==> config.mk <==
export PLATFORM = asap7
export DESIGN_NAME = id_stage_buffered
export DESIGN_NICKNAME = d
export VERILOG_FILES = /design/src/rtl/id_stage_buffered_pkg.sv /design/src/rtl/id_stage_buffered_inst_fifo.sv /design/src/rtl/id_stage_buffered.sv
export SDC_FILE = /design/constraint.sdc
export NUM_CORES = 1
export LEC_CHECK = 0
export BUFFER_PORTS_ARGS = -buffer_cell BUFx2_ASAP7_75t_R
export CAP_MARGIN = 20
export CORE_MARGIN = 1.2
export CORE_UTILIZATION = 39
export CORNER = BC
export CTS_CLUSTER_DIAMETER = 25
export CTS_CLUSTER_SIZE = 24
export DETAILED_ROUTE_END_ITERATION = 10
export SYNTH_ARGS = -nofsm -noshare
export SYNTH_HDL_FRONTEND = slang
export SYNTH_SLANG_ARGS = --single-unit
export TNS_END_PERCENT = 30
==> constraint.sdc <==
# times in ps, capacitances in fF
create_clock -name clk -period 1110 [get_ports clk]
set_clock_uncertainty 15 [all_clocks]
set_input_delay 222 -clock clk [delete_from_list [all_inputs] [get_ports clk]]
set_output_delay 222 -clock clk [all_outputs]
set_load 10 [all_outputs]
==> src/rtl/id_stage_buffered_pkg.sv <==
// rtl/id_stage_buffered_pkg.sv - shared RV32I opcode constants and width defaults
package id_stage_buffered_pkg;

  localparam int XLEN_DEF = 32;
  localparam int RA_W_DEF = 5;

  localparam logic [6:0] OPC_LUI    = 7'b0110111;
  localparam logic [6:0] OPC_AUIPC  = 7'b0010111;
  localparam logic [6:0] OPC_JAL    = 7'b1101111;
  localparam logic [6:0] OPC_JALR   = 7'b1100111;
  localparam logic [6:0] OPC_BRANCH = 7'b1100011;
  localparam logic [6:0] OPC_LOAD   = 7'b0000011;
  localparam logic [6:0] OPC_STORE  = 7'b0100011;
  localparam logic [6:0] OPC_OP_IMM = 7'b0010011;
  localparam logic [6:0] OPC_OP     = 7'b0110011;

  localparam logic [6:0] NON_OP    = 7'b0000000;
  localparam logic [2:0] NON_FUNC3 = 3'b000;
  localparam logic [6:0] NON_FUNC7 = 7'b0000000;

endpackage

==> src/rtl/id_stage_buffered_inst_fifo.sv <==
// rtl/id_stage_buffered_inst_fifo.sv - synchronous {pc, inst} queue with count, flush and rdy gating
module inst_fifo #(
  parameter int W     = 64,
  parameter int DEPTH = 4
) (
  input  logic                       clk,
  input  logic                       rst,
  input  logic                       rdy,
  input  logic                       flush,
  input  logic                       push,
  input  logic [W-1:0]               wdata,
  input  logic                       pop,
  output logic [W-1:0]               rdata,
  output logic                       empty,
  output logic                       full,
  output logic [$clog2(DEPTH):0]     count
);

  localparam int AW = $clog2(DEPTH);
  localparam int CW = AW + 1;

  logic [W-1:0]  mem [DEPTH];
  logic [AW-1:0] wr_ptr;
  logic [AW-1:0] rd_ptr;
  logic          push_ok;
  logic          pop_ok;

  assign full    = (count == CW'(DEPTH));
  assign empty   = (count == '0);
  assign push_ok = push & ~full;
  assign pop_ok  = pop & ~empty;
  assign rdata   = mem[rd_ptr];

  // Storage write; a flush drops any same-cycle push so the slot is left untouched.
  always_ff @(posedge clk) begin
    if (rdy && !flush && push_ok) begin
      mem[wr_ptr] <= wdata;
    end
  end

  // Pointers wrap naturally because DEPTH is a power of two; count carries the extra full bit.
  always_ff @(posedge clk) begin
    if (rst) begin
      wr_ptr <= '0;
      rd_ptr <= '0;
      count  <= '0;
    end else if (rdy) begin
      if (flush) begin
        wr_ptr <= '0;
        rd_ptr <= '0;
        count  <= '0;
      end else begin
        if (push_ok) wr_ptr <= wr_ptr + AW'(1);
        if (pop_ok)  rd_ptr <= rd_ptr + AW'(1);
        count <= count + CW'(push_ok) - CW'(pop_ok);
      end
    end
  end

endmodule

==> src/rtl/id_stage_buffered.sv <==
// rtl/id_stage_buffered.sv - queued RV32I decode stage with forwarding, hazard stall and ID/EX slot
module id_stage_buffered
  import id_stage_buffered_pkg::*;
#(
  parameter int XLEN       = XLEN_DEF,
  parameter int RA_W       = RA_W_DEF,
  parameter int FIFO_DEPTH = 4,
  parameter int FWD_EN     = 1
) (
  input  logic                          clk,
  input  logic                          rst,
  input  logic                          rdy,
  input  logic                          flush_i,
  input  logic                          in_valid,
  output logic                          in_ready,
  input  logic [XLEN-1:0]               in_pc,
  input  logic [31:0]                   in_inst,
  output logic [RA_W-1:0]               rs1_addr_o,
  output logic [RA_W-1:0]               rs2_addr_o,
  input  logic [XLEN-1:0]               rs1_data_i,
  input  logic [XLEN-1:0]               rs2_data_i,
  input  logic                          ex_wreg_i,
  input  logic                          ex_is_load_i,
  input  logic [RA_W-1:0]               ex_wd_i,
  input  logic [XLEN-1:0]               ex_wdata_i,
  input  logic                          mem_wreg_i,
  input  logic [RA_W-1:0]               mem_wd_i,
  input  logic [XLEN-1:0]               mem_wdata_i,
  output logic                          out_valid,
  input  logic                          out_ready,
  output logic [XLEN-1:0]               out_pc,
  output logic [6:0]                    out_opcode,
  output logic [2:0]                    out_func3,
  output logic [6:0]                    out_func7,
  output logic [XLEN-1:0]               out_op1,
  output logic [XLEN-1:0]               out_op2,
  output logic [XLEN-1:0]               out_imm,
  output logic [RA_W-1:0]               out_rd,
  output logic                          out_wreg,
  output logic                          hazard_stall_o,
  output logic [$clog2(FIFO_DEPTH):0]   fifo_count_o
);

  localparam bit FWD_OFF = (FWD_EN == 0);

  logic [XLEN+31:0] head;
  logic [XLEN-1:0]  head_pc;
  logic [31:0]      inst;
  logic             fifo_empty;
  logic             fifo_full;
  logic             head_valid;
  logic             issue;

  logic [RA_W-1:0]  rs1;
  logic [RA_W-1:0]  rs2;
  logic [RA_W-1:0]  rd;
  logic [6:0]       opcode;

  logic             known;
  logic             use_rs1;
  logic             use_rs2;
  logic             dec_wreg;
  logic [31:0]      imm32;
  logic [XLEN-1:0]  dec_imm;

  logic             ex_m1, ex_m2, mem_m1, mem_m2;
  logic             hz1, hz2, hazard;
  logic [XLEN-1:0]  op1, op2;

  assign in_ready = rdy & ~rst & ~fifo_full;

  inst_fifo #(
    .W     (XLEN + 32),
    .DEPTH (FIFO_DEPTH)
  ) u_fifo (
    .clk   (clk),
    .rst   (rst),
    .rdy   (rdy),
    .flush (flush_i),
    .push  (in_valid & in_ready),
    .wdata ({in_pc, in_inst}),
    .pop   (issue),
    .rdata (head),
    .empty (fifo_empty),
    .full  (fifo_full),
    .count (fifo_count_o)
  );

  assign head_valid = ~fifo_empty;
  assign head_pc    = head[XLEN+31:32];
  assign inst       = head[31:0];

  assign opcode     = inst[6:0];
  assign rs1        = inst[19:15];
  assign rs2        = inst[24:20];
  assign rd         = inst[11:7];
  assign rs1_addr_o = rs1;
  assign rs2_addr_o = rs2;

  // Opcode classification: source usage, writeback and raw 32-bit immediate.
  always_comb begin
    known    = 1'b1;
    use_rs1  = 1'b0;
    use_rs2  = 1'b0;
    dec_wreg = 1'b0;
    imm32    = 32'h0;
    case (opcode)
      OPC_LUI, OPC_AUIPC: begin
        dec_wreg = 1'b1;
        imm32    = {inst[31:12], 12'h000};
      end
      OPC_JAL: begin
        dec_wreg = 1'b1;
        imm32    = {{11{inst[31]}}, inst[31], inst[19:12], inst[20], inst[30:21], 1'b0};
      end
      OPC_JALR, OPC_LOAD, OPC_OP_IMM: begin
        dec_wreg = 1'b1;
        use_rs1  = 1'b1;
        imm32    = {{20{inst[31]}}, inst[31:20]};
      end
      OPC_BRANCH: begin
        use_rs1 = 1'b1;
        use_rs2 = 1'b1;
        imm32   = {{19{inst[31]}}, inst[31], inst[7], inst[30:25], inst[11:8], 1'b0};
      end
      OPC_STORE: begin
        use_rs1 = 1'b1;
        use_rs2 = 1'b1;
        imm32   = {{20{inst[31]}}, inst[31:25], inst[11:7]};
      end
      OPC_OP: begin
        dec_wreg = 1'b1;
        use_rs1  = 1'b1;
        use_rs2  = 1'b1;
      end
      default: known = 1'b0;
    endcase
    if (rd == '0) dec_wreg = 1'b0;
  end

  assign dec_imm = XLEN'($signed(imm32));

  assign ex_m1  = ex_wreg_i  & (ex_wd_i  == rs1);
  assign ex_m2  = ex_wreg_i  & (ex_wd_i  == rs2);
  assign mem_m1 = mem_wreg_i & (mem_wd_i == rs1);
  assign mem_m2 = mem_wreg_i & (mem_wd_i == rs2);

  // Operand priority: x0 or unused, then EX result, then MEM result, then register file.
  assign op1 = (!use_rs1 || rs1 == '0) ? '0 :
               ex_m1  ? ex_wdata_i  :
               mem_m1 ? mem_wdata_i : rs1_data_i;
  assign op2 = (!use_rs2 || rs2 == '0) ? '0 :
               ex_m2  ? ex_wdata_i  :
               mem_m2 ? mem_wdata_i : rs2_data_i;

  // A load in EX cannot be forwarded yet; with forwarding off, any in-flight producer blocks.
  assign hz1 = use_rs1 & (rs1 != '0) & ((ex_m1 & ex_is_load_i) | (FWD_OFF & (ex_m1 | mem_m1)));
  assign hz2 = use_rs2 & (rs2 != '0) & ((ex_m2 & ex_is_load_i) | (FWD_OFF & (ex_m2 | mem_m2)));
  assign hazard         = head_valid & (hz1 | hz2);
  assign hazard_stall_o = hazard;

  assign issue = rdy & ~flush_i & head_valid & ~hazard & (~out_valid | out_ready);

  // ID/EX slot: load on issue, drain on accept, hold under backpressure or rdy=0.
  always_ff @(posedge clk) begin
    if (rst) begin
      out_valid  <= 1'b0;
      out_pc     <= '0;
      out_opcode <= NON_OP;
      out_func3  <= NON_FUNC3;
      out_func7  <= NON_FUNC7;
      out_op1    <= '0;
      out_op2    <= '0;
      out_imm    <= '0;
      out_rd     <= '0;
      out_wreg   <= 1'b0;
    end else if (rdy) begin
      if (flush_i) begin
        out_valid <= 1'b0;
      end else if (issue) begin
        out_valid  <= 1'b1;
        out_pc     <= known ? head_pc      : '0;
        out_opcode <= known ? opcode       : NON_OP;
        out_func3  <= known ? inst[14:12]  : NON_FUNC3;
        out_func7  <= known ? inst[31:25]  : NON_FUNC7;
        out_op1    <= known ? op1          : '0;
        out_op2    <= known ? op2          : '0;
        out_imm    <= known ? dec_imm      : '0;
        out_rd     <= known ? rd           : '0;
        out_wreg   <= known & dec_wreg;
      end else if (out_ready) begin
        out_valid <= 1'b0;
      end
    end
  end

endmodule

Word level (Yosys, flattened, before mapping)
Memory sizes are Yosys's and may differ from the RTL's. A register that Yosys moved wholly into a read port is not among the register bits.
Index checks and enable logic that the tools add are counted.

cells by class
  muxes and demuxes = 32
  equal/unequal tests = 14
  bitwise gates (word level) = 29
  add/sub/neg operators = 4
  reduce and logical (&&, ||, !) cells = 26

operators by type and width
  operator                                                               count
  32-bit 2-to-1 mux                                                      10
  32-bit case mux with 5 select lines                                    1
  1-bit bitwise AND                                                      21
  7-bit by 6-bit equality test with 1-bit output, second input constant  3
  7-bit equality test, second input constant                             3
  5-bit equality test                                                    4
  5-bit zero test                                                        3
  7-bit by 5-bit equality test with 1-bit output, second input constant  2
  7-bit 2-to-1 mux                                                       2
  2-bit 2-to-1 mux                                                       6
  1-bit 2-to-1 mux                                                       10
  5-bit nonzero test                                                     2
  9-bit OR reduction                                                     1
  7-bit by 2-bit equality test with 1-bit output, second input constant  1
  7-bit OR reduction                                                     1
  3-bit 2-to-1 mux                                                       2
  1-bit inverter                                                         6
  2-bit AND reduction                                                    3
  3-bit OR reduction                                                     2
  6-bit OR reduction                                                     1
  5-bit 2-to-1 mux                                                       1
  2-bit by 1-bit adder with 2-bit output, second input constant          2
  2-bit nonzero test                                                     2
  3-bit by 1-bit adder with 3-bit output                                 1
  10 further kinds                                                       15

storage, ports and cells
  output and inout bits = 167
  input port bits = 211
  memories = 1
  register bits after elaboration = 159
  RAM bits = 256

memories
  name        depth  width  rd ports  clocked after Yosys merged registers in  write ports  RTL line                           RTL
  u_fifo.mem  4      64     1         1                                        1            id_stage_buffered_inst_fifo.sv:22  logic [W-1:0] mem [DEPTH];

Longest topological paths before layout
Gate-level depths: netlist of run 1.

  word-level depth = 15
  depth in mapped cells = 21
  gate-level depth less buffers = 14

Hierarchy
From an unflattened synthesis of run 1, not the netlist that was laid out.

second synthesis, totals
  cell total of the unflattened synthesis = 2519
  area, all modules = 310.160 um^2

by module, submodules not included
  module             seq. area each (um^2)  area an instance (um^2)  cells an instance  instances
  inst_fifo          77.274                 190.604                  1580               1
  id_stage_buffered  44.032                 119.556                  939                1

Least setup slack after synthesis of run 1
Ideal clock, no wire load.

  path type = input to output
  start = input ex_wd_i[4]
  end = output hazard_stall_o
  stages = 7
  slack = 511.6 ps
  data required time = 873.0 ps
  arrival = 361.4 ps
  path through = INVx1 -> AND3x1 -> OA21x2 -> AND5x1 -> BUFx2 -> AO21x1 -> AND2x2

on the way
  word-level cells in the longest chain between the ends = 6
  elaborated cells on any way between the ends = 10
  classes of those cells = eq/ne (2); bitwise (8)

ends and longest elaborated chain
  element                                             RTL line                                            RTL
  from (decl)                                         id_stage_buffered.sv:24                             input logic [RA_W-1:0] ex_wd_i,
  5-bit equality test (on tied branches)              id_stage_buffered.sv:143, id_stage_buffered.sv:144
  1-bit bitwise AND (on tied branches)                id_stage_buffered.sv:143, id_stage_buffered.sv:144
  1-bit bitwise AND (on tied branches) (2 in series)  id_stage_buffered.sv:157, id_stage_buffered.sv:158
  1-bit OR (*)                                        id_stage_buffered.sv:159                            assign hazard = head_valid & (hz1 | hz2);
  1-bit bitwise AND (*)                               id_stage_buffered.sv:159
  to (decl)                                           id_stage_buffered.sv:40                             output logic hazard_stall_o,

Mark *: on every way between the ends. The rest lies on a longest branch, timed or not.

==> results of run 1 <==
cells in the final DEF, fill, tap and decap left out, drive strengths merged, types with 10 or more instances in the layout:
cell type  instances
AND3              11
AO32             103
AOI21             10
AOI221            20
OR2               87
XNOR2             15
AO221             40
DFFHQN           416
NOR2             282
INV              238
OAI22             21
OA211             81
NAND2             95
OA21              16
AO21             376
BUF              421
AND2             121
OAI21             46
logic make-up (layout without fill, tap and decap cells):
group | after synthesis | count (layout)
fa+ha+maj | 1 | 1
flops | 416 | 416
simple gates | 633 | 633
compound gates | 726 | 726
xor+xnor | 18 | 18
buf+inv | 424 | 659
layer usage:
metal,routed length (um),up-vias
M5,281,0
M3,3300,1249
M4,818,208
M2,3030,11082
M6,0,0
M1,-,7946
M7,0,-
final timing paths:
path,start,to,slack (ps),depth (start not counted)
worst max-delay path,register,hazard_stall_o,360,11
worst min-delay path,out_pc[31],out_pc[31],21,1
worst max register to register,register,out_func3[2],418,12
worst min register to register,out_pc[31],out_pc[31],21,1
worst max-delay path, delay by kind of cell, from the launching register on:
kind | cells | cell delay (ps)
XOR/XNOR | 1 | 25
buffers and inverters | 4 | 158
flip-flops | 1 | 75
AND/OR/NAND/NOR | 3 | 75
AO/OA/AOI/OAI | 3 | 56
through the flow:
stage	total power, mW	hold slack [ps]	utilization
2_1_floorplan	0.868	19.3	-
3_3_place_gp	0.911	20.5	0.425
3_5_place_dp	0.913	20.5	0.425
4_1_cts	1.26	20.9	0.435
5_1_grt	1.29	21.5	0.435
6_report	1.26	20.8	0.435
power groups by stage:
stage | logic [mW] | registers, mW | clock network (mW)
2_1_floorplan | 0.206 | 0.662 | 0
3_3_place_gp | 0.247 | 0.664 | 0
3_5_place_dp | 0.249 | 0.664 | 0
4_1_cts | 0.249 | 0.645 | 0.369
5_1_grt | 0.260 | 0.645 | 0.385
6_report | 0.249 | 0.644 | 0.364
sequential cells by signal, indices dropped and copies added (netlist names), named ones only:
| signal | flops |
|---|---|
| out_valid | 1 |
| u_fifo.rd_ptr | 2 |
| out_op1 | 32 |
| out_wreg | 1 |
| out_pc | 32 |
| out_imm | 32 |
| out_func7 | 7 |
| u_fifo.count | 3 |
| out_opcode | 6 |
| out_rd | 5 |
| out_op2 | 32 |
| u_fifo.mem | 256 |
| u_fifo.wr_ptr | 2 |
| out_func3 | 3 |
area by class of cell:
type | count | area share
inverters | 237 | 0.0333
clock buffers | 29 | 0.0220
repair buffers | 392 | 0.0931
multi-input cells | 1378 | 0.440
well taps | 248 | 0.0231
flip-flops and latches | 416 | 0.388
clock inverters | 1 | 0.000699
==> metrics.csv, run 1 <==
metric,value,unit
ys_types,37,
startpoint_type,register,
synth_area,284,sq um
start_util,0.395,
critical_path_arrival,513,ps
drt_iter0_drc,485,
gr-total-overflow,0,
drc,0,
synth_area_leader_cell,DFFHQNx1,
syn-num-nets,2430,
syn_avg_cell_area,0.128,sq um
netlist_instances,2218,
crit_slowest_cell,DFFHQNx3,
grt_start_max_net_pins,103,
clk_pin_slew,16,ps
ys.flop_type,DFFHQNx1,
hpwl,5230,um
place_area,306,sq um
dieWidth,29.4,um
setup_viol,0,
htreeDepth,1,
p_switching,0.346,mW
yosysSeqAreaShare,0.427,
diodes,0,
cts_root_buf,BUFx8,
synth_top_area_frac,0.427,
pre_cts_ws,382,ps
yosys_warnings,1,
worstPathMaxFanout,40,
ys_seq_elements,416,
multi_input_area,138,sq um
grt_use_total,0.0985,
netlist_top_cells_area,"DFFHQNx1 43%, AO21x1 12%, NOR2x1 8.7%",
hold_buffers,0,
cts_buffers,21,
p_per_area,4020,nW/um^2
async_flop_share,0,
synth_xor_area_frac,0.0102,
outcome,completed,
synth-simple-area-share,0.198,
insertion_delay,70,ps
required,873,ps
postCtsSetupBuffers,0,
ios,378,
layout-drive-gt1-share,0.310,
cts_num_sinks,416,
yosys-top-cells-count,"416 x DFFHQNx1, 376 x AO21x1, 282 x NOR2x1",
die-area,863,sq um
grt_util_m4,0.0328,
total_leakage_power,199,nW
synthAdderAreaFrac,0.000719,
cts_tree,done,
core,719,sq um
finalHoldViolCount,0,
clockBufferDepth,3,
fin_area,313,sq um
fmax,1.33,GHz
grt_pass1_vias,18369,
m3_usage,0.189,
drt-total-wl,7440,um
switching_share,0.275,
max_stage_delay,75,ps
fin_tns_setup,0,ps
clockPowerShare,0.290,
stdcell_count,2701,
grt_setup_unrepaired,false,
m2_usage,0.237,
min_period_over_period,0.676,
worst_slack,360,ps
drv_slew,0,
cp_cell_sequence,INVx2 -> BUFx3 -> OAI21x1 -> AO21x1 -> XNOR2x2 -> AND4x1 -> BUFx3 -> AND5x1 -> AO21x1 -> AND2x2 -> BUFx2,
synth_comb_area_leader,compound AO/OA/AOI/OAI gates,
p_int,0.912,mW
dr_total_vias,20485,
drtPass1Iterations,4,
ctsResizeCount,0,
worstMarginPinSlew,263,ps
rows,99,
ant_nets,0,
drt-vias-per-instance,7.58,
drv_cap,0,
holdCritPathClass,register to register,
placed_cells,2670,
period_needed,750,ps
peakVddDrop,0.00184,V
p_seq_frac,0.512,
globalplace.congestion,0.556,
grt_most_used_layer,M2,
grt_pass1_wl,10900,um
fill_cells,3595,
endpoint_kind,output port,
slew_headroom,0.179,
nNetsFinal,2658,
routedWlPerCell,2.75,um
die_h,29.4,um
critPathKind,register to output port,
synth_compound_area_frac,0.275,
numPortBuffers,377,
syn2layout_area_growth,10.2,%
comb_power_share,0.198,
regArea,121,sq um
yosysMostFrequentCell,DFFHQNx1,
Power figures use the tool's default switching activity.
==> run 2, diff against run 1 <==
- clock period: 1110 -> 620 ps (I/O delays scaled with it)
==> run 2 against run 1 <==
Critical path depth down 1. Global-route usage up 0.10 points. Largest cell class unchanged. Critical endpoint unchanged. Core utilization up 0.17 points. Via count up 0.28%. Non-clock buffer count up 11. Sequential cell count unchanged. Wire length up 0.91%. Final cell count up 0.41%. Cell area up 0.38%. Sequential power up 79%.
==> metrics.csv, run 2 (synthesized netlist as in run 1, its figures left out) <==
metric,value,unit,change
outcome,completed,,unchanged
clockBufferDepth,3,,unchanged
p_per_area,7180,nW/um^2,was 4020 nW/um^2
worstMarginPinSlew,307,ps,was 263 ps
finalHoldViolCount,0,,unchanged
insertion_delay,73,ps,was 70 ps
cp_cell_sequence,INVx2 -> BUFx3 -> OAI21x1 -> AO21x1 -> XNOR2x2 -> AND4x1 -> AND5x1 -> AO21x1 -> AND2x2 -> BUFx2,,was INVx2 -> BUFx3 -> OAI21x1 -> AO21x1 -> XNOR2x2 -> AND4x1 -> BUFx3 -> AND5x1 -> AO21x1 -> AND2x2 -> BUFx2
holdCritPathClass,register to register,,unchanged
crit_family,buffers and inverters,,unchanged
drt_iter0_drc,429,,was 485
globalplace.congestion,0.561,,was 0.556
cp_num_buf_inv,3,,was 4
clk_pin_slew,14,ps,was 16 ps
top_register,u_fifo.mem,,unchanged
startpoint_type,register,,unchanged
hold_buffers,0,,unchanged
largest_register_ffs,256,,unchanged
grt_pass1_wl,10900,um,about the same
required,481,ps,was 873 ps
numPortBuffers,377,,unchanged
reg2reg_slack,90,ps,was 418 ps
min_period_over_period,0.899,,
mostFrequentLayoutCell,DFFHQNx1,,unchanged
drt-vias-per-instance,7.57,,was 7.58
dieWidth,29.4,um,unchanged
drc,0,,unchanged
final_cell_mix,"414 x DFFHQNx1, 385 x BUFx2, 375 x AO21x1",,unchanged
ctsResizeCount,0,,unchanged
ios,378,,unchanged
grt_pass1_vias,18379,,was 18369
postCtsSetupBuffers,0,,unchanged
critPathKind,register to output port,,unchanged
drtPass1Iterations,4,,unchanged
cts_num_sinks,416,,unchanged
drt-total-wl,7500,um,was 7440 um
nNetsFinal,2669,,was 2658
diodes,0,,unchanged
drv_slew,0,,unchanged
grt_setup_unrepaired,false,,unchanged
cts_buffers,21,,unchanged
period_needed,557,ps,
placed_cells,2682,,was 2670
cts_root_buf,BUFx8,,unchanged
ant_nets,0,,unchanged
syn2layout_area_growth,10.7,%,was 10.2%
htreeDepth,1,,unchanged
hpwl,5320,um,was 5230 um
stdcell_count,2712,,was 2701
reg2reg_depth,10,,was 12
crit_path_end,hazard_stall_o,,unchanged
slew_headroom,0.0395,,was 0.179
drv_cap,0,,unchanged
cts_tree,done,,unchanged
layout-drive-gt1-share,0.313,,was 0.310
grt_start_max_net_pins,106,,was 103
setup_viol,0,,unchanged
critical_path_arrival,418,ps,was 513 ps
gr-total-overflow,0,,unchanged
peakVddDrop,0.00310,V,was 0.00184 V
die-area,863,sq um,unchanged
dr_total_vias,20543,,was 20485
start_util,0.395,,unchanged
fin_tns_setup,0,ps,unchanged
cp.depth,10,,was 11
die_h,29.4,um,unchanged
endpoint_kind,output port,,unchanged
max_stage_delay,78,ps,was 75 ps
routedWlPerCell,2.77,um,was 2.75 um
worstPathMaxFanout,31,,was 40
rows,99,,unchanged
crit_slowest_cell,DFFHQNx3,,unchanged
fmax,1.79,GHz,
total_leakage_power,200,nW,was 199 nW
regToRegEndpoint,out_op1[30],,was out_func3[2]
core,719,sq um,unchanged
cp_common_cell,AO21x1,,
fill_cells,3617,,was 3595
grt_use_total,0.0995,,was 0.0985
==> run 2: worst min path at each step <==
stage	startpoint	to	slack, ps	cells past startpoint
finish	out_imm[8]	out_imm[8]	21	1
global route	out_imm[7]	out_imm[7]	22	1
CTS	out_imm[8]	out_imm[8]	21	1
detailed placement	out_pc[31]	out_pc[31]	21	1
global placement	out_imm[8]	out_imm[8]	21	1
floorplan	out_pc[31]	out_pc[31]	19	1
==> run 2: through the flow <==
stage	cell area (sq um)	utilization	hold WS, ps	total power [mW]	setup WS [ps]
6_report	314	0.437	20.7	2.26	62.7
3_5_place_dp	307	0.427	20.5	1.64	97.9
3_3_place_gp	307	0.427	20.7	1.63	106
5_1_grt	314	0.437	22.0	2.31	48.6
2_1_floorplan	284	-	19.3	1.55	163
4_1_cts	314	0.437	20.9	2.27	59.2
==> run 2: cell type report <==
type | instances | area [sq um] | area share
clock buffer | 29 | 6.88 | 0.0219
clock inverter | 1 | 0.219 | 0.000696
sequential | 416 | 121 | 0.386
timing repair buffer | 403 | 30.3 | 0.0966
tap | 248 | 7.23 | 0.0230
inverter | 237 | 10.4 | 0.0331
multi-input combinational | 1378 | 138 | 0.438
==> run 2: layer usage <==
| layer | global-route usage | vias to the layer above | wire length, um |
|---|---|---|---|
| M7 | 0 | - | 0 |
| M6 | 0 | 0 | 0 |
| M5 | 0.0246 | 0 | 295 |
| M4 | 0.0321 | 212 | 835 |
| M3 | 0.190 | 1245 | 3310 |
| M2 | 0.240 | 11118 | 3060 |
| M1 | - | 7968 | - |
==> run 2: power by group <==
group	internal (mW)	switching (mW)	leakage [nW]	total (mW)
combinational	0.221	0.229	133	0.450
sequential	1.10	0.0494	60.3	1.15
clock	0.308	0.343	6.89	0.651
total	1.63	0.622	200	2.26
==> run 2: worst register-to-register path, stage by stage (launching register included) <==
cell and delay, ps:
DFFHQNx3 78, BUFx3 55, OR2x2 35, OAI21x1 6
AO21x1 35, NOR2x1 32, OA211x2 39, AO32x1 37
AOI21x1 42, AND3x1 92, AO32x1 54
==> run 3, diff against run 2 <==
- CTS_BUF_LIST: not set -> BUFx8_ASAP7_75t_R
- PLACE_DENSITY_LB_ADDON: not set -> 0.25
==> run 3 against run 2 <==
Die area is the same. Final cell count is essentially flat. Combinational power is essentially flat. Global-route usage increased by 0.067 points. Register-to-register slack improved by 9 ps. Clock power is 27% lower. Critical path type unchanged. Total power fell by 8.0%. Cell area is 0.89% lower. Critical endpoint unchanged.
==> metrics.csv, run 3 (synthesized netlist as in run 1, its figures left out) <==
metric,value,unit,change
hp-start,out_imm[10],,was out_imm[8]
regToRegEndpoint,out_imm[9],,was out_op1[30]
whs_endpoint,out_imm[10],,was out_imm[8]
die-area,863,sq um,unchanged
hpwl,5380,um,was 5320 um
reg2reg_depth,11,,was 10
holdCritPathClass,register to register,,unchanged
diodes,0,,unchanged
p_seq_frac,0.554,,was 0.511
insertion_delay,69,ps,was 73 ps
fin_tns_setup,0,ps,unchanged
hold_depth,1,,unchanged
dieWidth,29.4,um,unchanged
period_needed,548,ps,was 557 ps
max_stage_delay,73,ps,was 78 ps
globalplace.congestion,0.562,,was 0.561
grt_start_max_net_pins,83,,was 106
drt-total-wl,7570,um,was 7500 um
m2Wirelength,3000,um,was 3060 um
final_cell_mix,"414 x DFFHQNx1, 377 x BUFx2, 375 x AO21x1",,"was 414 x DFFHQNx1, 385 x BUFx2, 375 x AO21x1"
critPathKind,register to output port,,unchanged
ant_nets,0,,unchanged
grt_pass1_wl,11000,um,was 10900 um
startpoint_type,register,,unchanged
p_per_area,6660,nW/um^2,was 7180 nW/um^2
nNetsFinal,2671,,was 2669
drv_cap,0,,unchanged
hold_buffers,0,,unchanged
drtPass1Iterations,4,,unchanged
worstMarginPinSlew,215,ps,was 307 ps
clockBufferDepth,3,,unchanged
clk_pin_slew,21,ps,was 14 ps
utilization,0.433,,was 0.437
postCtsSetupBuffers,0,,unchanged
rows,99,,unchanged
die_h,29.4,um,unchanged
syn2layout_area_growth,9.68,%,was 10.7%
wl_m3,3460,um,was 3310 um
cp_cell_sequence,BUFx6f -> AND2x2 -> AOI21x1 -> AO21x1 -> XNOR2x2 -> AND5x1 -> BUFx3 -> AO21x1 -> AND2x2 -> BUFx2,,was INVx2 -> BUFx3 -> OAI21x1 -> AO21x1 -> XNOR2x2 -> AND4x1 -> AND5x1 -> AO21x1 -> AND2x2 -> BUFx2
top_register,u_fifo.mem,,unchanged
required,481,ps,about the same
min_period_over_period,0.884,,was 0.899
gr-total-overflow,0,,unchanged
core,719,sq um,unchanged
mostFrequentLayoutCell,DFFHQNx1,,unchanged
drt_iter0_drc,524,,was 429
finalHoldViolCount,0,,unchanged
pre_cts_ws,109,ps,was 97.9 ps
switching_share,0.286,,was 0.276
crit_slowest_cell,DFFHQNx3,,unchanged
fmax,1.82,GHz,was 1.79 GHz
routedWlPerCell,2.79,um,was 2.77 um
slew_headroom,0.328,,was 0.0395
grt_use_total,0.100,,was 0.0995
ios,378,,unchanged
setup_viol,0,,unchanged
htreeDepth,1,,unchanged
grt_setup_unrepaired,false,,unchanged
p_int,1.48,mW,was 1.63 mW
drc,0,,unchanged
critical_path_arrival,409,ps,was 418 ps
peakVddDrop,0.00225,V,was 0.00310 V
cts_tree,done,,unchanged
worstPathMaxFanout,41,,was 31
outcome,completed,,unchanged
drt-vias-per-instance,7.64,,was 7.57
cts_num_sinks,416,,unchanged
crit_family,buffers and inverters,,unchanged
ctsResizeCount,0,,unchanged
reg2reg_slack,99,ps,was 90 ps
m4_length,840,um,was 835 um
comb_power_share,0.217,,was 0.200
worst_slack,71.7,ps,was 62.7 ps
p_switching,0.594,mW,was 0.622 mW
numPortBuffers,377,,unchanged
clockPowerShare,0.229,,was 0.289
cp_num_buf_inv,3,,unchanged
total_leakage_power,197,nW,was 200 nW
cts_buffers,21,,unchanged
cts_root_buf,BUFx8,,unchanged
grt_pass1_vias,18453,,was 18379
largest_register_ffs,256,,unchanged
layout-drive-gt1-share,0.310,,was 0.313
timing.hold.ws,21.1,ps,was 20.7 ps
dr_total_vias,20724,,was 20543
start_util,0.395,,unchanged
drv_slew,0,,unchanged
endpoint_kind,output port,,unchanged
run 3: power groups by stage:
stage	clock network [mW]	registers [mW]	logic (mW)
floorplan	0	1.19	0.368
global placement	0	1.19	0.445
detailed placement	0	1.19	0.448
CTS	0.484	1.15	0.449
global route	0.509	1.15	0.468
finish	0.476	1.15	0.450
run 3: worst reg2reg max path, delay by kind of cell (launching register included):
| kind | cells | stage delay (ps) |
|---|---|---|
| buf+inv | 3 | 128 |
| flops | 1 | 73 |
| compound gates | 4 | 122 |
| simple gates | 4 | 180 |
run 3: stage by stage:
step | instance area, sq um | power (mW) | std cells
2_1_floorplan | 284 | 1.55 | 2218
3_3_place_gp | 307 | 1.63 | 2684
3_5_place_dp | 307 | 1.64 | 2684
4_1_cts | 311 | 2.08 | 2713
5_1_grt | 311 | 2.13 | 2713
6_report | 311 | 2.08 | 2713
run 3: layout make-up:
cell class                      count  area [sq um]
Clock inverter                      8         0.525
Clock buffer                       21          3.67
Multi-Input combinational cell   1378           138
Fill cell                        3577           407
Timing Repair Buffer              405          30.5
Inverter                          237          10.4
Sequential cell                   416           121
Tap cell                          248          7.23
run 3: worst max path at each step:
| stage | start | to | cells past startpoint |
|---|---|---|---|
| after CTS | register | hazard_stall_o | 10 |
| after floorplan | register | u_fifo.count[2] | 20 |
| after detailed placement | register | out_func7[3] | 11 |
| after global placement | register | out_op1[27] | 9 |
| after global routing | register | hazard_stall_o | 10 |
| final | register | hazard_stall_o | 10 |
run 3: layer usage:
metal / share of wire / global-route usage / vias to the layer above
M1: - / - / 7971
M2: 0.40 / 0.235 / 11283
M6: 0 / 0 / 0
M3: 0.46 / 0.198 / 1240
M7: 0 / 0 / -
M4: 0.11 / 0.0338 / 230
M5: 0.036 / 0.0221 / 0
